This design was run with modified .lib files in place of the original ASAP7 PDK's. Gate delays, capacitances and power were changed (see the excerpt below), so these are not the results of the original ASAP7. The PDK's .lef, .gds and wire RC files are unchanged.

$ cat src/rtl/jpu_pkg.sv
// Shared types and constants for the JPU memory arbiter: FSM state encoding,
// access-size codes and the alignment-fault rule.
package jpu_pkg;

    typedef enum logic [1:0] {
        IDLE   = 2'b00,
        BUSY_I = 2'b01,
        BUSY_D = 2'b10,
        FAULT  = 2'b11
    } arb_state_e;

    localparam logic [1:0] MEM_SIZE_B = 2'b00;
    localparam logic [1:0] MEM_SIZE_H = 2'b01;
    localparam logic [1:0] MEM_SIZE_W = 2'b11;

    // Size code 10 is reserved; halves need even, words need 4-byte alignment.
    function automatic logic size_illegal(input logic [1:0] size, input logic [1:0] addr_lo);
        logic bad;
        case (size)
            MEM_SIZE_B: bad = 1'b0;
            MEM_SIZE_H: bad = addr_lo[0];
            MEM_SIZE_W: bad = (addr_lo != 2'b00);
            default:    bad = 1'b1;
        endcase
        return bad;
    endfunction

endpackage

$ cat src/rtl/jpu_mem_lane.sv
// Combinational big-endian byte-lane logic: store byte enables, lane
// replication and fault detection, plus load extraction with sign/zero extend.
module jpu_mem_lane
    import jpu_pkg::*;
(
    input  logic [1:0]  st_size,
    input  logic [1:0]  st_addr,
    input  logic [31:0] st_wdata,
    output logic [3:0]  st_be,
    output logic [31:0] st_wdata_lane,
    output logic        st_illegal,
    input  logic [1:0]  ld_size,
    input  logic [1:0]  ld_addr,
    input  logic        ld_se,
    input  logic [31:0] ld_rdata,
    output logic [31:0] ld_data
);

    logic [7:0]  ld_byte_s;
    logic [15:0] ld_half_s;

    assign st_illegal = size_illegal(st_size, st_addr);

    // Byte enables and lane replication; address offset 0 is the MSB lane.
    always_comb begin
        st_be         = 4'b0000;
        st_wdata_lane = 32'h0000_0000;
        case (st_size)
            MEM_SIZE_B: begin
                st_be         = 4'b1000 >> st_addr;
                st_wdata_lane = {4{st_wdata[7:0]}};
            end
            MEM_SIZE_H: begin
                st_be         = st_addr[1] ? 4'b0011 : 4'b1100;
                st_wdata_lane = {2{st_wdata[15:0]}};
            end
            MEM_SIZE_W: begin
                st_be         = 4'b1111;
                st_wdata_lane = st_wdata;
            end
            default: begin
                st_be         = 4'b0000;
                st_wdata_lane = 32'h0000_0000;
            end
        endcase
    end

    // Load lane selection followed by extension to 32 bits.
    always_comb begin
        ld_data = 32'h0000_0000;
        case (ld_addr)
            2'b00:   ld_byte_s = ld_rdata[31:24];
            2'b01:   ld_byte_s = ld_rdata[23:16];
            2'b10:   ld_byte_s = ld_rdata[15:8];
            default: ld_byte_s = ld_rdata[7:0];
        endcase
        if (ld_addr[1]) begin
            ld_half_s = ld_rdata[15:0];
        end else begin
            ld_half_s = ld_rdata[31:16];
        end
        case (ld_size)
            MEM_SIZE_B: ld_data = {{24{ld_se & ld_byte_s[7]}}, ld_byte_s};
            MEM_SIZE_H: ld_data = {{16{ld_se & ld_half_s[15]}}, ld_half_s};
            MEM_SIZE_W: ld_data = ld_rdata;
            default:    ld_data = 32'h0000_0000;
        endcase
    end

endmodule

$ cat src/rtl/jpu_mem_arbiter.sv
// Single-port memory arbiter between instruction fetch and data access.
// Define JPU_ARB_RR_EN for round-robin on ties; default is data-over-fetch.
module jpu_mem_arbiter
    import jpu_pkg::*;
(
    input  logic        clk,
    input  logic        rst_b,
    input  logic        i_req,
    input  logic [31:0] i_addr,
    output logic        i_ack,
    output logic [31:0] i_rdata,
    input  logic        d_req,
    input  logic        d_we,
    input  logic [1:0]  d_size,
    input  logic        d_se,
    input  logic [31:0] d_addr,
    input  logic [31:0] d_wdata,
    output logic        d_ack,
    output logic [31:0] d_rdata,
    output logic        d_err,
    output logic        mem_req,
    output logic        mem_we,
    output logic [29:0] mem_addr,
    output logic [3:0]  mem_be,
    output logic [31:0] mem_wdata,
    input  logic [31:0] mem_rdata,
    input  logic        mem_ready
);

    arb_state_e  state_r;
    arb_state_e  state_s;
    logic        grant_d_s;
    logic [3:0]  st_be_s;
    logic [31:0] st_wdata_s;
    logic        st_illegal_s;
    logic [31:0] ld_data_s;
    logic        mem_we_r;
    logic [29:0] mem_addr_r;
    logic [3:0]  mem_be_r;
    logic [31:0] mem_wdata_r;
    logic [1:0]  ld_size_r;
    logic [1:0]  ld_addr_r;
    logic        ld_se_r;
    logic        unused_s;

    assign unused_s = ^i_addr[1:0];

`ifdef JPU_ARB_RR_EN
    logic last_d_r;

    assign grant_d_s = d_req & ~(i_req & last_d_r);

    // Remembers which requester won the last grant; reset value means data wins the first tie.
    always_ff @(posedge clk or negedge rst_b) begin
        if (!rst_b) begin
            last_d_r <= 1'b0;
        end else if ((state_r == IDLE) && (state_s != IDLE)) begin
            last_d_r <= (state_s != BUSY_I);
        end else begin
            last_d_r <= last_d_r;
        end
    end
`else
    assign grant_d_s = d_req;
`endif

    jpu_mem_lane u_lane (
        .st_size       (d_size),
        .st_addr       (d_addr[1:0]),
        .st_wdata      (d_wdata),
        .st_be         (st_be_s),
        .st_wdata_lane (st_wdata_s),
        .st_illegal    (st_illegal_s),
        .ld_size       (ld_size_r),
        .ld_addr       (ld_addr_r),
        .ld_se         (ld_se_r),
        .ld_rdata      (mem_rdata),
        .ld_data       (ld_data_s)
    );

    // State register.
    always_ff @(posedge clk or negedge rst_b) begin
        if (!rst_b) begin
            state_r <= IDLE;
        end else begin
            state_r <= state_s;
        end
    end

    // Next-state: grants only from IDLE, so an ack cycle never overlaps a new grant.
    always_comb begin
        state_s = state_r;
        case (state_r)
            IDLE: begin
                if (grant_d_s) begin
                    state_s = st_illegal_s ? FAULT : BUSY_D;
                end else if (i_req) begin
                    state_s = BUSY_I;
                end else begin
                    state_s = IDLE;
                end
            end
            BUSY_I, BUSY_D: begin
                if (mem_ready) begin
                    state_s = IDLE;
                end else begin
                    state_s = state_r;
                end
            end
            FAULT:   state_s = IDLE;
            default: state_s = IDLE;
        endcase
    end

    // Captures the granted request so the memory port stays stable until mem_ready.
    always_ff @(posedge clk or negedge rst_b) begin
        if (!rst_b) begin
            mem_we_r    <= 1'b0;
            mem_addr_r  <= 30'h0;
            mem_be_r    <= 4'b0000;
            mem_wdata_r <= 32'h0000_0000;
            ld_size_r   <= 2'b00;
            ld_addr_r   <= 2'b00;
            ld_se_r     <= 1'b0;
        end else if ((state_r == IDLE) && (state_s == BUSY_D)) begin
            mem_we_r    <= d_we;
            mem_addr_r  <= d_addr[31:2];
            mem_be_r    <= st_be_s;
            mem_wdata_r <= d_we ? st_wdata_s : 32'h0000_0000;
            ld_size_r   <= d_size;
            ld_addr_r   <= d_addr[1:0];
            ld_se_r     <= d_se;
        end else if ((state_r == IDLE) && (state_s == BUSY_I)) begin
            mem_we_r    <= 1'b0;
            mem_addr_r  <= i_addr[31:2];
            mem_be_r    <= 4'b1111;
            mem_wdata_r <= 32'h0000_0000;
            ld_size_r   <= MEM_SIZE_W;
            ld_addr_r   <= 2'b00;
            ld_se_r     <= 1'b0;
        end else begin
            mem_we_r    <= mem_we_r;
            mem_addr_r  <= mem_addr_r;
            mem_be_r    <= mem_be_r;
            mem_wdata_r <= mem_wdata_r;
            ld_size_r   <= ld_size_r;
            ld_addr_r   <= ld_addr_r;
            ld_se_r     <= ld_se_r;
        end
    end

    assign mem_req   = (state_r == BUSY_I) || (state_r == BUSY_D);
    assign mem_we    = mem_we_r;
    assign mem_addr  = mem_addr_r;
    assign mem_be    = mem_be_r;
    assign mem_wdata = mem_wdata_r;

    // Acks are mem_ready qualified by owner; stray mem_ready elsewhere has no effect.
    assign i_ack   = (state_r == BUSY_I) && mem_ready;
    assign i_rdata = i_ack ? mem_rdata : 32'h0000_0000;
    assign d_ack   = ((state_r == BUSY_D) && mem_ready) || (state_r == FAULT);
    assign d_err   = (state_r == FAULT);
    assign d_rdata = ((state_r == BUSY_D) && mem_ready) ? ld_data_s : 32'h0000_0000;

endmodule

$ cat config.mk
export PLATFORM = asap7
export DESIGN_NAME = jpu_mem_arbiter
export DESIGN_NICKNAME = d
export VERILOG_FILES = /design/src/rtl/jpu_pkg.sv /design/src/rtl/jpu_mem_lane.sv /design/src/rtl/jpu_mem_arbiter.sv
export SDC_FILE = /design/constraint.sdc
export NUM_CORES = 1
export LEC_CHECK = 0
export BUFFER_PORTS_ARGS = -buffer_cell BUFx2_ASAP7_75t_R
export CORE_MARGIN = 2
export CORE_UTILIZATION = 53
export CORNER = TC
export DETAILED_ROUTE_END_ITERATION = 16
export PLACE_DENSITY = 0.93
export SYNTH_ARGS = -nofsm -noshare
export SYNTH_HDL_FRONTEND = slang
export SYNTH_SLANG_ARGS = --single-unit
export TC_NLDM_LIB_FILES = /design/modified/asap7sc7p5t_AO_RVT_TT_nldm_211120.lib /design/modified/asap7sc7p5t_INVBUF_RVT_TT_nldm_220122.lib /design/modified/asap7sc7p5t_OA_RVT_TT_nldm_211120.lib /design/modified/asap7sc7p5t_SIMPLE_RVT_TT_nldm_211120.lib /design/modified/asap7sc7p5t_SEQ_RVT_TT_nldm_220123.lib
export TNS_END_PERCENT = 100
$ cat constraint.sdc
# times in ps, capacitances in fF
create_clock -name clk -period 427 [get_ports clk]
set_clock_uncertainty 5 [all_clocks]
set_input_delay 85.4 -clock clk [delete_from_list [all_inputs] [get_ports clk]]
set_output_delay 85.4 -clock clk [all_outputs]
set_load 2 [all_outputs]
$ cat asap7_excerpts/config.mk
# Excerpt of asap7/config.mk
# The design's config.mk overrides what is set with ?=.
export DONT_USE_CELLS          = *x1p*_ASAP7* *xp*_ASAP7*
export DONT_USE_CELLS          += SDF* ICG*
export PLACE_DENSITY ?= 0.60
export MIN_ROUTING_LAYER       ?= M2
export MIN_CLK_ROUTING_LAYER   ?= M4
export MAX_ROUTING_LAYER       ?= M7
$ cat asap7_excerpts/tech.lef
# Excerpt of asap7/lef/asap7_tech_1x_201209.lef
LAYER M2
  TYPE ROUTING ;
  DIRECTION HORIZONTAL ;
  WIDTH 0.018 ;
  PITCH 0.045 0.036 ;
END M2
LAYER M3
  TYPE ROUTING ;
  DIRECTION VERTICAL ;
  PITCH 0.036 ;
  WIDTH 0.018 ;
END M3
LAYER M4
  TYPE ROUTING ;
  DIRECTION HORIZONTAL ;
  PITCH 0.048 ;
  WIDTH 0.024 ;
END M4
LAYER M5
  TYPE ROUTING ;
  DIRECTION VERTICAL ;
  PITCH 0.048 ;
  WIDTH 0.024 ;
END M5
LAYER M6
  TYPE ROUTING ;
  DIRECTION HORIZONTAL ;
  PITCH 0.064 ;
  WIDTH 0.032 ;
END M6
LAYER M7
  TYPE ROUTING ;
  DIRECTION VERTICAL ;
  PITCH 0.064 ;
  WIDTH 0.032 ;
  TYPE ROUTING ;
  DIRECTION VERTICAL ;
END M7
# Excerpt of asap7/lef/asap7sc7p5t_28_R_1x_220121a.lef
SITE asap7sc7p5t
  CLASS CORE ;
  SIZE 0.054 BY 0.270 ;
END asap7sc7p5t
$ cat asap7_excerpts/setRC.tcl
# Excerpt of asap7/setRC.tcl
# Resistance in kohm and capacitance in fF, per um of wire. Final timing uses extracted values instead.
set_layer_rc -layer M2 -resistance 4.62311E-02 -capacitance 1.84542E-01
set_layer_rc -layer M3 -resistance 3.63251E-02 -capacitance 1.53955E-01
set_layer_rc -layer M4 -resistance 2.03083E-02 -capacitance 1.89434E-01
set_layer_rc -layer M5 -resistance 1.93005E-02 -capacitance 1.71593E-01
set_layer_rc -layer M6 -resistance 1.18619E-02 -capacitance 1.76146E-01
set_layer_rc -layer M7 -resistance 1.25311E-02 -capacitance 1.47030E-01
set_wire_rc -signal -resistance 3.23151E-02 -capacitance 1.73323E-01
set_wire_rc -clock -resistance 5.13971E-02 -capacitance 1.44549E-01
$ cat asap7_excerpts/modified/cells.lib
/* Modified .lib (not the original ASAP7 values) */
/* An excerpt, not the whole library; the values are the modified ones that the flow read. It holds,
   for a selection of cell families, the type with the most total area after synthesis of the first
   run. Some cells of the worst setup path after layout of the first run are included. Delay tables
   are given for some arcs of that path, cut to the rows and columns near its slews and loads.
   Further tables are examples, with their first few index points only. Units and nominal
   conditions, the same in each file, are given once. Everything else is left out. */
/* /design/modified/asap7sc7p5t_AO_RVT_TT_nldm_211120.lib (modified) */
library (asap7sc7p5t_AO_RVT_TT_nldm_211120) {
  delay_model : table_lookup;
  capacitive_load_unit (1,ff);
  leakage_power_unit : "1pW";
  time_unit : "1ps";
  voltage_unit : "1V";
  nom_voltage : 0.7;
  lu_table_template (delay_template_7x7_x1) {
    variable_1 : input_net_transition;
    variable_2 : total_output_net_capacitance;
  }
  cell (AO32x1_ASAP7_75t_R) {
    area : 0.11664;
    leakage_power () {
      value : 202.212;
    }
    pin (Y) {
      direction : output;
      function : "(A1 * A2 * A3) + (B1 * B2)";
      timing () {
        related_pin : "A1";
        timing_sense : positive_unate;
        timing_type : combinational;
        cell_rise (delay_template_7x7_x1) {
          index_1 ("5, 10, 20");
          index_2 ("0.72, 1.44, 2.88");
          values ( \
            "14.0796, 16.4148, 20.5061", \
            "14.9025, 17.2718, 21.3616", \
            "16.8546, 19.2176, 23.3072" \
          );
        }
      }
    }
    pin (A1) {
      direction : input;
      capacitance : 0.376799;
      rise_capacitance : 0.373883;
      fall_capacitance : 0.376799;
    }
    pin (A2) {
      direction : input;
      capacitance : 0.312654;
      rise_capacitance : 0.312654;
      fall_capacitance : 0.309887;
    }
    pin (A3) {
      direction : input;
      capacitance : 0.348995;
      rise_capacitance : 0.348995;
      fall_capacitance : 0.345788;
    }
    pin (B1) {
      direction : input;
      capacitance : 0.332288;
      rise_capacitance : 0.332288;
      fall_capacitance : 0.332278;
    }
    pin (B2) {
      direction : input;
      capacitance : 0.30085;
      rise_capacitance : 0.30085;
      fall_capacitance : 0.296605;
    }
  }
}
/* /design/modified/asap7sc7p5t_INVBUF_RVT_TT_nldm_220122.lib (modified) */
library (asap7sc7p5t_INVBUF_RVT_TT_nldm_211120) {
  lu_table_template (delay_template_7x7_x1) {
    variable_1 : input_net_transition;
    variable_2 : total_output_net_capacitance;
  }
  power_lut_template (power_template_7x7_x1) {
    variable_1 : input_transition_time;
    variable_2 : total_output_net_capacitance;
  }
  cell (BUFx2_ASAP7_75t_R) {
    area : 0.0729;
    leakage_power () {
      value : 173.261;
    }
    pin (Y) {
      direction : output;
      function : "A";
      timing () {
        related_pin : "A";
        timing_sense : positive_unate;
        timing_type : combinational;
        cell_rise (delay_template_7x7_x1) {
          index_1 ("5, 10, 20");
          index_2 ("1.44, 2.88, 5.76");
          values ( \
            "12.5115, 14.9611, 19.3753", \
            "13.8249, 16.223, 20.7181", \
            "16.2116, 18.6259, 23.0206" \
          );
        }
      }
      internal_power () {
        related_pin : "A";
        rise_power (power_template_7x7_x1) {
          index_1 ("5, 10, 20");
          index_2 ("1.44, 2.88");
          values ( \
            "0.173793, 0.182104", \
            "0.170148, 0.177769", \
            "0.162561, 0.167426" \
          );
        }
      }
    }
    pin (A) {
      direction : input;
      capacitance : 0.411395;
      rise_capacitance : 0.411395;
      fall_capacitance : 0.411357;
    }
  }
  cell (INVx1_ASAP7_75t_R) {
    area : 0.04374;
    leakage_power () {
      value : 70.5991;
    }
    pin (Y) {
      direction : output;
      function : "!A";
      timing () {
        related_pin : "A";
        timing_sense : negative_unate;
        timing_type : combinational;
        cell_rise (delay_template_7x7_x1) {
          index_1 ("40, 80");
          index_2 ("5.76, 11.52");
          values ( \
            "35.9657, 56.2617", \
            "48.8876, 70.1579" \
          );
        }
      }
    }
    pin (A) {
      direction : input;
      capacitance : 0.495942;
      rise_capacitance : 0.495942;
      fall_capacitance : 0.495718;
    }
  }
}
/* /design/modified/asap7sc7p5t_OA_RVT_TT_nldm_211120.lib (modified) */
library (asap7sc7p5t_OA_RVT_TT_nldm_211120) {
  lu_table_template (delay_template_7x7_x1) {
    variable_1 : input_net_transition;
    variable_2 : total_output_net_capacitance;
  }
  cell (OA21x2_ASAP7_75t_R) {
    area : 0.10206;
    leakage_power () {
      value : 380.539;
    }
    pin (Y) {
      direction : output;
      function : "(A1 * B) + (A2 * B)";
      timing () {
        related_pin : "A1";
        timing_sense : positive_unate;
        timing_type : combinational;
        cell_rise (delay_template_7x7_x1) {
          index_1 ("80, 160, 320");
          index_2 ("1.44, 2.88");
          values ( \
            "21.8914, 24.0178", \
            "27.7271, 29.9634", \
            "35.2285, 37.7471" \
          );
        }
      }
    }
    pin (A1) {
      direction : input;
      capacitance : 0.427107;
      rise_capacitance : 0.421302;
      fall_capacitance : 0.427107;
    }
    pin (A2) {
      direction : input;
      capacitance : 0.450366;
      rise_capacitance : 0.449621;
      fall_capacitance : 0.450366;
    }
    pin (B) {
      direction : input;
      capacitance : 0.440944;
      rise_capacitance : 0.440944;
      fall_capacitance : 0.435135;
    }
  }
}
/* /design/modified/asap7sc7p5t_SIMPLE_RVT_TT_nldm_211120.lib (modified) */
library (asap7sc7p5t_SIMPLE_RVT_TT_nldm_211120) {
  lu_table_template (delay_template_7x7_x1) {
    variable_1 : input_net_transition;
    variable_2 : total_output_net_capacitance;
  }
  power_lut_template (power_template_7x7_x1) {
    variable_1 : input_transition_time;
    variable_2 : total_output_net_capacitance;
  }
  cell (AND2x2_ASAP7_75t_R) {
    area : 0.08748;
    leakage_power () {
      value : 293.581;
    }
    pin (Y) {
      direction : output;
      function : "(A * B)";
      internal_power () {
        related_pin : "B";
        rise_power (power_template_7x7_x1) {
          index_1 ("5, 10, 20");
          index_2 ("1.44, 2.88");
          values ( \
            "0.250389, 0.261724", \
            "0.245552, 0.256764", \
            "0.236841, 0.243347" \
          );
        }
      }
    }
    pin (A) {
      direction : input;
      capacitance : 0.439827;
      rise_capacitance : 0.439827;
      fall_capacitance : 0.427794;
    }
    pin (B) {
      direction : input;
      capacitance : 0.478953;
      rise_capacitance : 0.478683;
      fall_capacitance : 0.478953;
    }
  }
  cell (AND3x1_ASAP7_75t_R) {
    area : 0.08748;
    pin (Y) {
      direction : output;
      function : "(A * B * C)";
      timing () {
        related_pin : "B";
        timing_sense : positive_unate;
        timing_type : combinational;
        cell_rise (delay_template_7x7_x1) {
          index_1 ("5, 10");
          index_2 ("5.76, 11.52, 23.04");
          values ( \
            "45.4318, 68.5227, 114.418", \
            "46.5797, 69.6727, 115.568" \
          );
        }
      }
    }
    pin (A) {
      direction : input;
      capacitance : 0.536677;
      rise_capacitance : 0.536083;
      fall_capacitance : 0.536677;
    }
    pin (B) {
      direction : input;
      capacitance : 0.503244;
      rise_capacitance : 0.503244;
      fall_capacitance : 0.492402;
    }
    pin (C) {
      direction : input;
      capacitance : 0.502584;
      rise_capacitance : 0.502584;
      fall_capacitance : 0.490742;
    }
  }
  cell (NAND2x1_ASAP7_75t_R) {
    area : 0.08748;
    leakage_power () {
      value : 179.734;
    }
    pin (Y) {
      direction : output;
      function : "(!A) + (!B)";
      timing () {
        related_pin : "A";
        timing_sense : negative_unate;
        timing_type : combinational;
        cell_rise (delay_template_7x7_x1) {
          index_1 ("5, 10");
          index_2 ("0.72, 1.44");
          values ( \
            "10.5846, 13.6081", \
            "12.3343, 15.4571" \
          );
        }
      }
    }
    pin (A) {
      direction : input;
      capacitance : 0.851557;
      rise_capacitance : 0.851557;
      fall_capacitance : 0.820415;
    }
    pin (B) {
      direction : input;
      capacitance : 0.851685;
      rise_capacitance : 0.850405;
      fall_capacitance : 0.851685;
    }
  }
  cell (NOR2x1_ASAP7_75t_R) {
    area : 0.08748;
    leakage_power () {
      value : 111.605;
    }
    pin (Y) {
      direction : output;
      function : "(!A * !B)";
      timing () {
        related_pin : "A";
        timing_sense : negative_unate;
        timing_type : combinational;
        cell_rise (delay_template_7x7_x1) {
          index_1 ("5, 10");
          index_2 ("0.72, 1.44, 2.88");
          values ( \
            "6.64724, 8.65669, 12.6153", \
            "7.72415, 9.74946, 13.7287" \
          );
        }
      }
    }
    pin (A) {
      direction : input;
      capacitance : 0.761034;
      rise_capacitance : 0.732445;
      fall_capacitance : 0.761034;
    }
    pin (B) {
      direction : input;
      capacitance : 0.773057;
      rise_capacitance : 0.773057;
      fall_capacitance : 0.77118;
    }
  }
  cell (OR3x1_ASAP7_75t_R) {
    area : 0.08748;
    leakage_power () {
      value : 134.35;
    }
    pin (Y) {
      direction : output;
      function : "(A) + (B) + (C)";
      timing () {
        related_pin : "A";
        timing_sense : positive_unate;
        timing_type : combinational;
        cell_rise (delay_template_7x7_x1) {
          index_1 ("5, 10, 20");
          index_2 ("0.72, 1.44, 2.88");
          values ( \
            "8.7811, 10.8009, 14.6393", \
            "9.88706, 11.903, 15.7475", \
            "11.7846, 13.8054, 17.6541" \
          );
        }
      }
    }
    pin (A) {
      direction : input;
      capacitance : 0.461377;
      rise_capacitance : 0.461377;
      fall_capacitance : 0.459741;
    }
    pin (B) {
      direction : input;
      capacitance : 0.431388;
      rise_capacitance : 0.42256;
      fall_capacitance : 0.431388;
    }
    pin (C) {
      direction : input;
      capacitance : 0.431611;
      rise_capacitance : 0.421959;
      fall_capacitance : 0.431611;
    }
  }
  cell (TIEHIx1_ASAP7_75t_R) {
    area : 0.04374;
    leakage_power () {
      value : 0.929443;
    }
    pin (H) {
      direction : output;
      function : "1";
    }
  }
  cell (XOR2x2_ASAP7_75t_R) {
    area : 0.16038;
    leakage_power () {
      value : 296.726;
    }
    pin (Y) {
      direction : output;
      function : "(A * !B) + (!A * B)";
      timing () {
        related_pin : "A";
        timing_sense : positive_unate;
        timing_type : combinational;
        when : "!B";
        cell_rise (delay_template_7x7_x1) {
          index_1 ("5, 10, 20");
          index_2 ("1.44, 2.88, 5.76");
          values ( \
            "21.7255, 25.41, 31.7247", \
            "22.8632, 26.5452, 32.8598", \
            "24.9727, 28.6376, 34.9302" \
          );
        }
      }
    }
    pin (A) {
      direction : input;
      capacitance : 0.727461;
      rise_capacitance : 0.662926;
      fall_capacitance : 0.727461;
    }
    pin (B) {
      direction : input;
      capacitance : 0.767904;
      rise_capacitance : 0.767904;
      fall_capacitance : 0.761826;
    }
  }
}
/* /design/modified/asap7sc7p5t_SEQ_RVT_TT_nldm_220123.lib (modified) */
library (asap7sc7p5t_SEQ_RVT_TT_nldm_220123) {
  lu_table_template (delay_template_7x7) {
    variable_1 : input_net_transition;
    variable_2 : total_output_net_capacitance;
  }
  power_lut_template (passive_power_template_7x1) {
    variable_1 : input_transition_time;
  }
  cell (DFFASRHQNx1_ASAP7_75t_R) {
    area : 0.37908;
    leakage_power () {
      value : 611.737;
    }
    pin (QN) {
      direction : output;
      function : "IQN";
      timing () {
        related_pin : "CLK";
        timing_sense : non_unate;
        timing_type : rising_edge;
        cell_fall (delay_template_7x7) {
          index_1 ("5, 10, 20");
          index_2 ("5.76, 11.52, 23.04");
          values ( \
            "47.5807, 60.3334, 83.2118", \
            "48.601, 61.3565, 84.2325", \
            "50.5852, 63.3418, 86.2185" \
          );
        }
      }
    }
    pin (CLK) {
      direction : input;
      capacitance : 0.347174;
      rise_capacitance : 0.347174;
      fall_capacitance : 0.345822;
      internal_power () {
        when : "(!D * !RESETN * !SETN * !QN)";
        rise_power (passive_power_template_7x1) {
          index_1 ("5, 10, 20");
          values ( \
            "0.341778, 0.338058, 0.331812" \
          );
        }
      }
    }
    pin (D) {
      direction : input;
      capacitance : 0.421259;
      rise_capacitance : 0.421259;
      fall_capacitance : 0.419066;
    }
    pin (RESETN) {
      direction : input;
      capacitance : 0.554842;
      rise_capacitance : 0.554842;
      fall_capacitance : 0.552993;
    }
    pin (SETN) {
      direction : input;
      capacitance : 0.809588;
      rise_capacitance : 0.80793;
      fall_capacitance : 0.809588;
    }
    ff (IQN,IQNN) {
      clear : "!SETN";
      clocked_on : "CLK";
      next_state : "!D";
      preset : "!RESETN";
    }
  }
}
The following results are with the modified .lib, not the original.
Word-level counts from Yosys, hierarchy flattened:

Index checks and enable logic that the tools add are counted.
Widths: inputs -> output; s select.

* add/sub/neg operators: 0
* multiply operators: 0
* div/mod/pow operators: 0
* magnitude comparators: 0
* equal/unequal tests: 11
* shift operators: 1
* muxes and demuxes: 28
* bitwise operators: 2
* reduce and logical (&&, ||, !) cells: 13

Operators with widths (count)
* $pmux 32 s3: 2
* $mux 32: 5
* $mux 30: 2
* $pmux 8 s3: 1
* $mux 16: 1
* $eq 2x2->1 const B: 6
* $mux 2: 6
* $mux 4: 3
* $pmux 4 s3: 1
* $eq 2x1->1 const B: 5
* $logic_not 2->1: 4
* $pmux 2 s3: 1
* $mux 1: 5
* $logic_and 1x1->1: 4
* $reduce_bool 2->1: 2
* $shr 4x2->4 const A: 1
* $pmux 1 s3: 1
* $and 1x1->1: 2
* $logic_or 1x1->1: 2
* $reduce_or 2->1: 1

* register bits: 74
* latch bits: 0
* bits in writable memories: 0
* ROM bits: 0
* input port bits: 137
* output and inout bits: 135
* logic and storage cells: 63
* memories kept: 0

Logic depth before layout (Yosys ltp):

Gate-level depths: netlist of the first run.

* word-level depth: 9
* gate-level depth with buffers: 8
* mapped depth without buffers: 4

Modules after synthesis:

From an unflattened synthesis of the first run, not the netlist that was laid out.

* cell total of the unflattened synthesis: 712
* area total of the unflattened synthesis: 91.067 sq um

By module, submodules not included
* jpu_mem_arbiter: instances 1, cells each 484, area each 70.261 sq um, seq. area each 28.052 sq um
* jpu_mem_lane: instances 1, cells each 228, area each 20.806 sq um, seq. area each 0.000 sq um

Worst setup path before layout of the first run:

No wires, ideal clock.

* path kind: input-to-output
* start: input mem_ready
* end: output d_rdata[14]
* data arrival time: 188.9 ps
* required time: 336.6 ps
* setup slack: 147.7 ps
* stages: 5
* path buffers: 2
* cell sequence: AND3x1 > BUFx3 > AND4x2 > AO21x1 > BUFx3

* word-level cells in the longest chain between the ends: 2

Ends and longest elaborated chain
* start: declaration: line jpu_mem_arbiter.sv:27 `input logic mem_ready`
* $logic_and 1x1->1: line jpu_mem_arbiter.sv:163 `assign d_rdata = ((state_r == BUSY_D) && mem_ready) ? ld_data_s : 32'h0000_0000;`
* $mux 32: line jpu_mem_arbiter.sv:163
* end: declaration: line jpu_mem_arbiter.sv:19 `output logic [31:0] d_rdata,`

Every way passes these cells.

Final worst setup path of the first run:

* start: register ld_addr_r[0]
* end: output d_rdata[18]

* word-level cells in the longest chain between the ends: 5
* elaborated cells between the ends (all ways): 7
* those cells by class: eq/ne: 2; mux: 3; bitwise: 1; reduce/logical: 1

Ends and longest elaborated chain
* start: declaration: line jpu_mem_arbiter.sv:42 `logic [1:0] ld_addr_r;`
* start signal: assignment: line jpu_mem_arbiter.sv:131 `ld_addr_r <= d_addr[1:0];`
* start signal: assignment: line jpu_mem_arbiter.sv:147 `ld_addr_r <= ld_addr_r;`
* $eq 2x2->1, or another cell as far along: line jpu_mem_lane.sv:51 `case (ld_addr)`
* $pmux 8 s3 (*): line jpu_mem_lane.sv:51
* $and 1x1->1 (*): line jpu_mem_lane.sv:63 `MEM_SIZE_B: ld_data = {{24{ld_se & ld_byte_s[7]}}, ld_byte_s};`
* $pmux 32 s3 (*): line jpu_mem_lane.sv:62 `case (ld_size)`
* $mux 32 (*): line jpu_mem_arbiter.sv:163

Mark *: on every way between the ends. The rest lies on a longest branch, timed or not.

Use of the excerpt's cells after synthesis of the first run:

Instances and area
* DFFASRHQNx1: count 74, area 28.052 sq um
* AND2x2: count 84, area 7.348 sq um
* BUFx2: count 98, area 7.144 sq um
* AO32x1: count 52, area 6.065 sq um
* INVx1: count 75, area 3.280 sq um
* OA21x2: count 27, area 2.756 sq um
* AND3x1: count 19, area 1.662 sq um
* OR3x1: count 11, area 0.962 sq um
* NAND2x1: count 9, area 0.787 sq um
* NOR2x1: count 4, area 0.350 sq um
* XOR2x2: count 1, area 0.160 sq um
* TIEHIx1: count 1, area 0.044 sq um
* types not in the excerpt (22): count 155, area 18.779 sq um
* all cells: count 610, area 77.391 sq um

Cell delays on the worst setup path of the routed design of the first run:

Loads are pin plus wire capacitance. Wire resistance can move a delay away from a plain table lookup.

* path kind: reg-to-output
* clock arrival at the launching flip-flop: 40.6 ps

Arc by arc
* DFFASRHQNx1: timing arc CLK->QN, transitions rise->fall, wire delay to the input 0.0 ps, input transition 13.3 ps, load capacitance 9.56 fF, cell delay 57.3 ps, arrival at the output 97.9 ps
* INVx1: timing arc A->Y, transitions fall->rise, wire delay to the input 0.7 ps, input transition 50.4 ps, load capacitance 7.71 fF, cell delay 45.7 ps, arrival at the output 144.3 ps
* OA31x2: timing arc A3->Y, transitions rise->rise, wire delay to the input 1.4 ps, input transition 70.0 ps, load capacitance 1.69 fF, cell delay 23.5 ps, arrival at the output 169.2 ps
* AND3x1: timing arc B->Y, transitions rise->rise, wire delay to the input 0.1 ps, input transition 8.7 ps, load capacitance 9.76 fF, cell delay 61.1 ps, arrival at the output 230.4 ps
* OA21x2: timing arc A1->Y, transitions rise->rise, wire delay to the input 3.1 ps, input transition 97.2 ps, load capacitance 0.51 fF, cell delay 21.8 ps, arrival at the output 255.3 ps
* BUFx2: timing arc A->Y, transitions rise->rise, wire delay to the input 0.0 ps, input transition 6.1 ps, load capacitance 2.70 fF, cell delay 14.7 ps, arrival at the output 270.0 ps

* data arrival time: 270.6 ps
* required time: 336.6 ps
* setup slack: 66.0 ps

The following results are with the modified .lib, not the original.
==> flow_summary.ini, run 1 <==
[power]
p_total_mw = 1.06
leakage_nw = 120
peakVddDrop_mv = 2.80
powerDensity_mw_per_mm2 = 11300

[outcome]
status = finished clean

[final_layout]
area_delta_synth_final_pct = 21.3
fill_cells = 734
nets = 976
final_util_pct = 65.9
drive_gt1_share_pct = 49.9
final_cell_mix = BUFx2, AND2x2, INVx1, DFFASRHQNx1, TIEHIx1
finalInstanceArea_um2 = 93.8
antenna_cells = 0
final_common_cell = BUFx2
layoutNonFillerInstCount = 931

[critical_path]
rrSetupSlack_ps = 212
ff2ff_path_depth = 3
r2r-end = ld_addr_r[1]$_DFFE_PN0P_
arrival_ps = 271
crit_fanout = 17
required_ps = 337
end_kind = output port
start_kind = flip-flop
path_class = reg -> out
rr_startpoint = state_r[1]$_DFF_PN0_

[yosys]
seq_area_frac_synth_pct = 36.2
yosys_warnings = 1
synth_cells = 610
synth_top_area_share_pct = 36.2
yosysTopAreaCell = DFFASRHQNx1
synth_cell_types = 34
syn_area_per_cell_um2 = 0.127
synth-seq-cells = 74
syn_area_um2 = 77.4
synth.area.top_cells = DFFASRHQNx1, AND2x2, BUFx2

[die]
die-area_um2 = 259
core_area_um2 = 142
io_pins = 272
die_h_um = 16.1
fp.dieW_um = 16.1
initial_core_util_pct = 54.3
std_cell_rows = 44

[sta]
post-route-period-util_pct = 84.5
slew_viol_final = 0
whs_ps = 26.5
max_freq_mhz = 2770
totalNegativeSetupSlack_ps = 0
hold_viol_final = 0
max_slew.worst_pin.slew_ps = 198
rsz0062_at_grt = no
finalSetupViolations = 0
worst_slack_ps = 66.0
relSlewSlack_pct = 38.3
fin_crit_ps = 361

[run]
cap_violations = 0

[route]
vias_per_cell = 7.31
routed_wl_um = 2330
dr.pass1.iters = 6
detailroute.via_count = 6810
wl_per_cell_um = 2.50
drtIter0Drc = 464
antenna_left = 0
drc = 0

[worst_hold_path]
hold_depth = 1
hp-start = mem_be[2]$_DFFE_PN0P_
hold_class = reg -> reg
worstHoldEndpoint = mem_be[2]$_DFFE_PN0P_

[clocking]
clk_pin_slew_ps = 15
cts_max_level = 3
root_buffer = BUFx4
cts.path.max_buffers = 2
cts_hold_buf = 0
cts_tree = built
cts_resized = 0
cts_setup_buffers = 0
clock_latency_ps = 42
cts-buffers-inserted = 9
cts.sinks = 74

[grt]
first_global_vias = 6053
globalRouteOverflowTotal = 0
grt_usage_pct = 10.3
grt_first_pass_wirelength_um = 3410
grt_max_degree = 75

[placement]
dp_cells = 916
pre_cts_ws_ps = 88.5
place_congestion = 0.584
postPlaceCellArea_um2 = 92.5
dpl.hpwl_um = 1820
portBuffers = 269
==> worst max path at each step <==
stage	slack [ps]	startpoint	cells past startpoint	to
after floorplan	148	mem_ready	5	d_rdata[14]
after global placement	90	mem_ready	5	d_rdata[15]
after detailed placement	88	mem_ready	5	d_rdata[15]
after CTS	70	ld_addr_r[1]$_DFFE_PN0P_	6	d_rdata[18]
after global routing	54	ld_addr_r[1]$_DFFE_PN0P_	6	d_rdata[18]
final	66	ld_addr_r[0]$_DFFE_PN0P_	5	d_rdata[18]
==> sequential cells by signal (all words and copies together) (netlist names) <==
register / flops
state_r: 2
ld_size_r: 2
mem_be: 4
mem_wdata: 32
ld_se_r: 1
ld_addr_r: 2
mem_addr: 30
mem_we: 1
==> layout make-up <==
cell class              instances  area, um^2  area share, %
multi-input cells             330        35.3           37.6
flip-flops and latches         74        28.1           29.9
repair buffers                273        20.0           21.3
inverters                      77        3.43           3.65
tie cells                      74        3.24           3.45
well taps                      88        2.57           2.73
clock buffers                  10       0.991           1.06
clock inverters                 5       0.350          0.373
==> worst max-delay path: stages (launching register included) <==
cell and delay (ps):
DFFASRHQNx1 57, INVx1 46, OA31x2 23, AND3x1 61, OA21x2 22, BUFx2 15
==> logic make-up after synthesis <==
| group | share of synthesized area [%] |
|---|---|
| and+or+nand+nor | 16.2 |
| xor gates and xnor gates | 0.207 |
| DFF | 36.2 |
| buffers and inverters | 18.1 |
| other | 0.0565 |
| AOI/OAI and AO/OA | 29.2 |
==> report_power, final <==
| part | switching (mW) | internal [mW] | leakage, nW |
|---|---|---|---|
| clock network | 0.0578 | 0.0449 | 1.95 |
| logic | 0.272 | 0.278 | 92.7 |
| registers | 0.0359 | 0.376 | 25.3 |
==> per-layer routing <==
layer | GRT usage [%] | routed length, um | up-vias
M7 | 0 | 1 | -
M6 | 0 | 1 | 3
M5 | 4.81 | 166 | 3
M4 | 7.20 | 457 | 148
M3 | 18.3 | 989 | 737
M2 | 20.6 | 707 | 3461
M1 | - | - | 2458
==> synth_stat cells <==
cell type,number
BUFx2,98
AND2x2,84
INVx1,75
DFFASRHQNx1,74
AO32x1,52
AO21x1,33
AO221x1,30
AO22x1,30
OA21x2,27
AND3x1,19
BUFx3,15
BUFx6f,14
OR3x1,11
NAND2x1,9
OA211x2,7
NOR2x1,4
OR2x2,4
AOI22x1,3
OR4x1,3
AND4x1,2
INVx3,2
OA31x2,2
AND3x2,1
AND3x4,1
AND4x2,1
AO211x2,1
AOI21x1,1
BUFx4f,1
OA221x2,1
OA222x2,1
OAI21x1,1
OR5x1,1
TIEHIx1,1
XOR2x2,1
Note: power is estimated with default switching activity, not from simulation.
==> run 2: changes to the inputs <==
--- a/config.mk
+++ b/config.mk
@@ -5,12 +5,13 @@
 export SDC_FILE = /design/constraint.sdc
 export NUM_CORES = 1
 export LEC_CHECK = 0
+export ABC_AREA = 1
 export BUFFER_PORTS_ARGS = -buffer_cell BUFx2_ASAP7_75t_R
 export CORE_MARGIN = 2
-export CORE_UTILIZATION = 53
+export CORE_UTILIZATION = 45
 export CORNER = TC
 export DETAILED_ROUTE_END_ITERATION = 16
-export PLACE_DENSITY = 0.93
+export PLACE_DENSITY = 0.84
 export SYNTH_ARGS = -nofsm -noshare
 export SYNTH_HDL_FRONTEND = slang
 export SYNTH_SLANG_ARGS = --single-unit
==> constraint.sdc (replaced) <==
# times in ps, capacitances in fF
create_clock -name clk -period 290 [get_ports clk]
set_clock_uncertainty 5 [all_clocks]
set_input_delay 58 -clock clk [delete_from_list [all_inputs] [get_ports clk]]
set_output_delay 58 -clock clk [all_outputs]
set_load 2 [all_outputs]
The following results are with the modified .lib, not the original.
==> run 2 against run 1 <==
Net effect:
- combinational power rose by 110%
- area after synthesis rose by 5.9%
- cell count rose by 20%
- highest routed layer is now M5
- register-to-register slack got worse by 150 ps
- hold slack got worse by 5.5 ps
- utilization fell by 5.5 points
- sequential cell count did not move
==> flow_summary.ini, run 2 <==
[sta]
totalNegativeSetupSlack_ps = 0
max_freq_mhz = 3620
hold_viol_final = 0
rsz0062_at_grt = no
fin_crit_ps = 276
post-route-period-util_pct = 95.1
max_slew.worst_pin.slew_ps = 118
finalSetupViolations = 0
whs_ps = 21.0
relSlewSlack_pct = 63.0
slew_viol_final = 0

[critical_path]
critPathBufInv = 3
path_class = reg -> out
cp_cell_sequence = BUFx6f, AND2x2, OAI21x1, AOI21x1, OAI21x1, BUFx6f, AOI21x1, BUFx2
path_delay_family = buffers and inverters
required_ps = 227
rrSetupSlack_ps = 58
ff2ff_path_depth = 7
startpoint = ld_addr_r[1]$_DFFE_PN0P_
crit_slowest_cell = DFFASRHQNx1
r2r-end = mem_be[2]$_DFFE_PN0P_
critPathMaxStageDelay_ps = 44
start_kind = flip-flop
arrival_ps = 213
end_kind = output port
rr_startpoint = state_r[1]$_DFF_PN0_
crit_fanout = 33

[grt]
grt_max_degree = 46
first_global_vias = 6627
grt_usage_pct = 9.31
grt_first_pass_wirelength_um = 3620
globalRouteOverflowTotal = 0

[yosys]
synth-seq-cells = 74
yosysTopAreaCell = DFFASRHQNx1
synth_top_area_share_pct = 34.2
synth_cell_types = 30
yosys_warnings = 1
synth_commonest_cells = INVx1, OAI21x1, DFFASRHQNx1
synth-compound-area-share_pct = 32.1
syn_area_per_cell_um2 = 0.119
synth_cells = 691
synthArstFlopShare_pct = 100
post-synth-top-count-cell = INVx1
yosys.area_share.adder_pct = 0
syn_area_um2 = 82.0
synth.area.top_cells = DFFASRHQNx1, OAI21x1, AOI21x1
synthFlopType = DFFASRHQNx1
yosys.area_share.simple_pct = 19.7
seq_area_frac_synth_pct = 34.2
synthXorXnorAreaFrac_pct = 0.196
synth_comb_area_leader = compound AO/OA/AOI/OAI gates

[route]
m4_length_um = 392
vias_per_cell = 6.41
routed_wl_um = 2440
drc = 0
wl_m2_um = 768
detailroute.via_count = 7157
wl_per_cell_um = 2.18
drtIter0Drc = 156
routed-wl-m3_um = 1090
dr.pass1.iters = 3
antenna_left = 0

[power]
powerDensity_mw_per_mm2 = 19100
intPower_mw = 1.22
power.switching_mw = 0.828
p_clk_share_pct = 8.4
comb_power_share_pct = 55.9
leakage_nw = 133
power_frac_seq_pct = 35.7
p_sw_share_pct = 40.5
peakVddDrop_mv = 6.49

[worst_hold_path]
hold_depth = 3
hp-start = d_addr[16]
worstHoldEndpoint = mem_addr[14]$_DFFE_PN0P_
hold_class = in -> reg

[clocking]
cts-buffers-inserted = 9
cts_max_level = 3
root_buffer = BUFx4
cts.sinks = 74
clock_latency_ps = 42
clk_pin_slew_ps = 17
cts.path.max_buffers = 2
cts_tree = built

[placement]
portBuffers = 269
dpl.hpwl_um = 2000
place_congestion = 0.588

[final_layout]
nets = 1151
final_cell_mix = BUFx2, INVx1, OAI21x1, DFFASRHQNx1, TIEHIx1
final_common_cell = BUFx2
drive_gt1_share_pct = 35.4
antenna_cells = 0
area_delta_synth_final_pct = 30.5
largest_register_ffs = 32

[run]
cap_violations = 0

[die]
fp.dieW_um = 17.5
std_cell_rows = 49
io_pins = 272
initial_core_util_pct = 46.3
die-area_um2 = 306
core_area_um2 = 177
die_h_um = 17.5

[outcome]
status = finished clean
==> run 2: how the worst max path moves through the flow <==
stage / slack (ps) / cells after the start / to
after detailed placement: 34 / 8 / ld_addr_r[1]$_DFFE_PN0P_
after floorplan: 77 / 5 / d_rdata[1]
after global routing: 4 / 8 / d_rdata[25]
after CTS: 1 / 7 / d_rdata[11]
final: 14 / 8 / d_rdata[25]
after global placement: 37 / 8 / ld_addr_r[0]$_DFFE_PN0P_
==> run 2: cell families (layout without fill, tap and decap cells) <==
kind of cell,Yosys count,count (layout)
AO/OA/AOI/OAI,227,227
XOR/XNOR,1,1
buffers and inverters,208,463
flip-flops,74,74
other,1,74
AND/OR/NAND/NOR,180,180
==> run 2: worst reg2reg max path, stage delays in order, from the launching register on <==
cell and delay [ps]:
DFFASRHQNx1 44, INVx1 20, NOR3x1 13, INVx1 12, AO31x2 14, BUFx6f 17, INVx1 80, AOI22x1 16
==> run 2: power groups by stage <==
stage	logic (mW)	registers, mW	clock network [mW]
2_1_floorplan	0.872	0.720	0
3_3_place_gp	1.13	0.738	0
3_5_place_dp	1.14	0.740	0
4_1_cts	1.15	0.733	0.174
5_1_grt	1.21	0.739	0.183
6_report	1.14	0.730	0.171
==> run 2: layout make-up <==
| class | count | area [um^2] |
|---|---|---|
| clock buffer | 10 | 1.09 |
| clock inverter | 6 | 0.467 |
| fill | 1025 | 70.2 |
| inverter | 160 | 7.13 |
| multi-input combinational | 408 | 42.6 |
| sequential | 74 | 28.1 |
| tap | 98 | 2.86 |
| tie | 74 | 3.24 |
| timing repair buffer | 287 | 21.5 |
==> run 2: what timing repair did <==
| action | 4_1_cts | 5_1_grt |
|---|---|---|
| endpoints found under the hold margin | 0 | 0 |
| setup buffers | 3 | 2 |
| setup endpoints to repair | 28 | 25 |
| hold buffers | 0 | 0 |
| gates resized for setup | 3 | 3 |
| cloned | 0 | 0 |
| pin swaps | 1 | 0 |
==> run 2: metal layers <==
layer	track usage, %	vias up	share of wire, %
M7	0	-	0
M6	0	0	0
M5	4.26	0	7.6
M4	5.89	143	16
M3	17.7	552	45
M2	18.1	3687	31
M1	-	2775	-
==> run 2: per-stage QoR <==
step | util, % | setup slack, ps | instances | power (mW) | cell area (um^2)
finish | 60.4 | 14.1 | 1117 | 2.05 | 107
global placement | 59.1 | 36.6 | 1096 | 1.87 | 105
detailed placement | 59.1 | 34.5 | 1096 | 1.88 | 105
CTS | 60.2 | 1.14 | 1115 | 2.05 | 107
global route | 60.4 | 3.52 | 1117 | 2.13 | 107
floorplan | - | 77.5 | 764 | 1.59 | 85.2
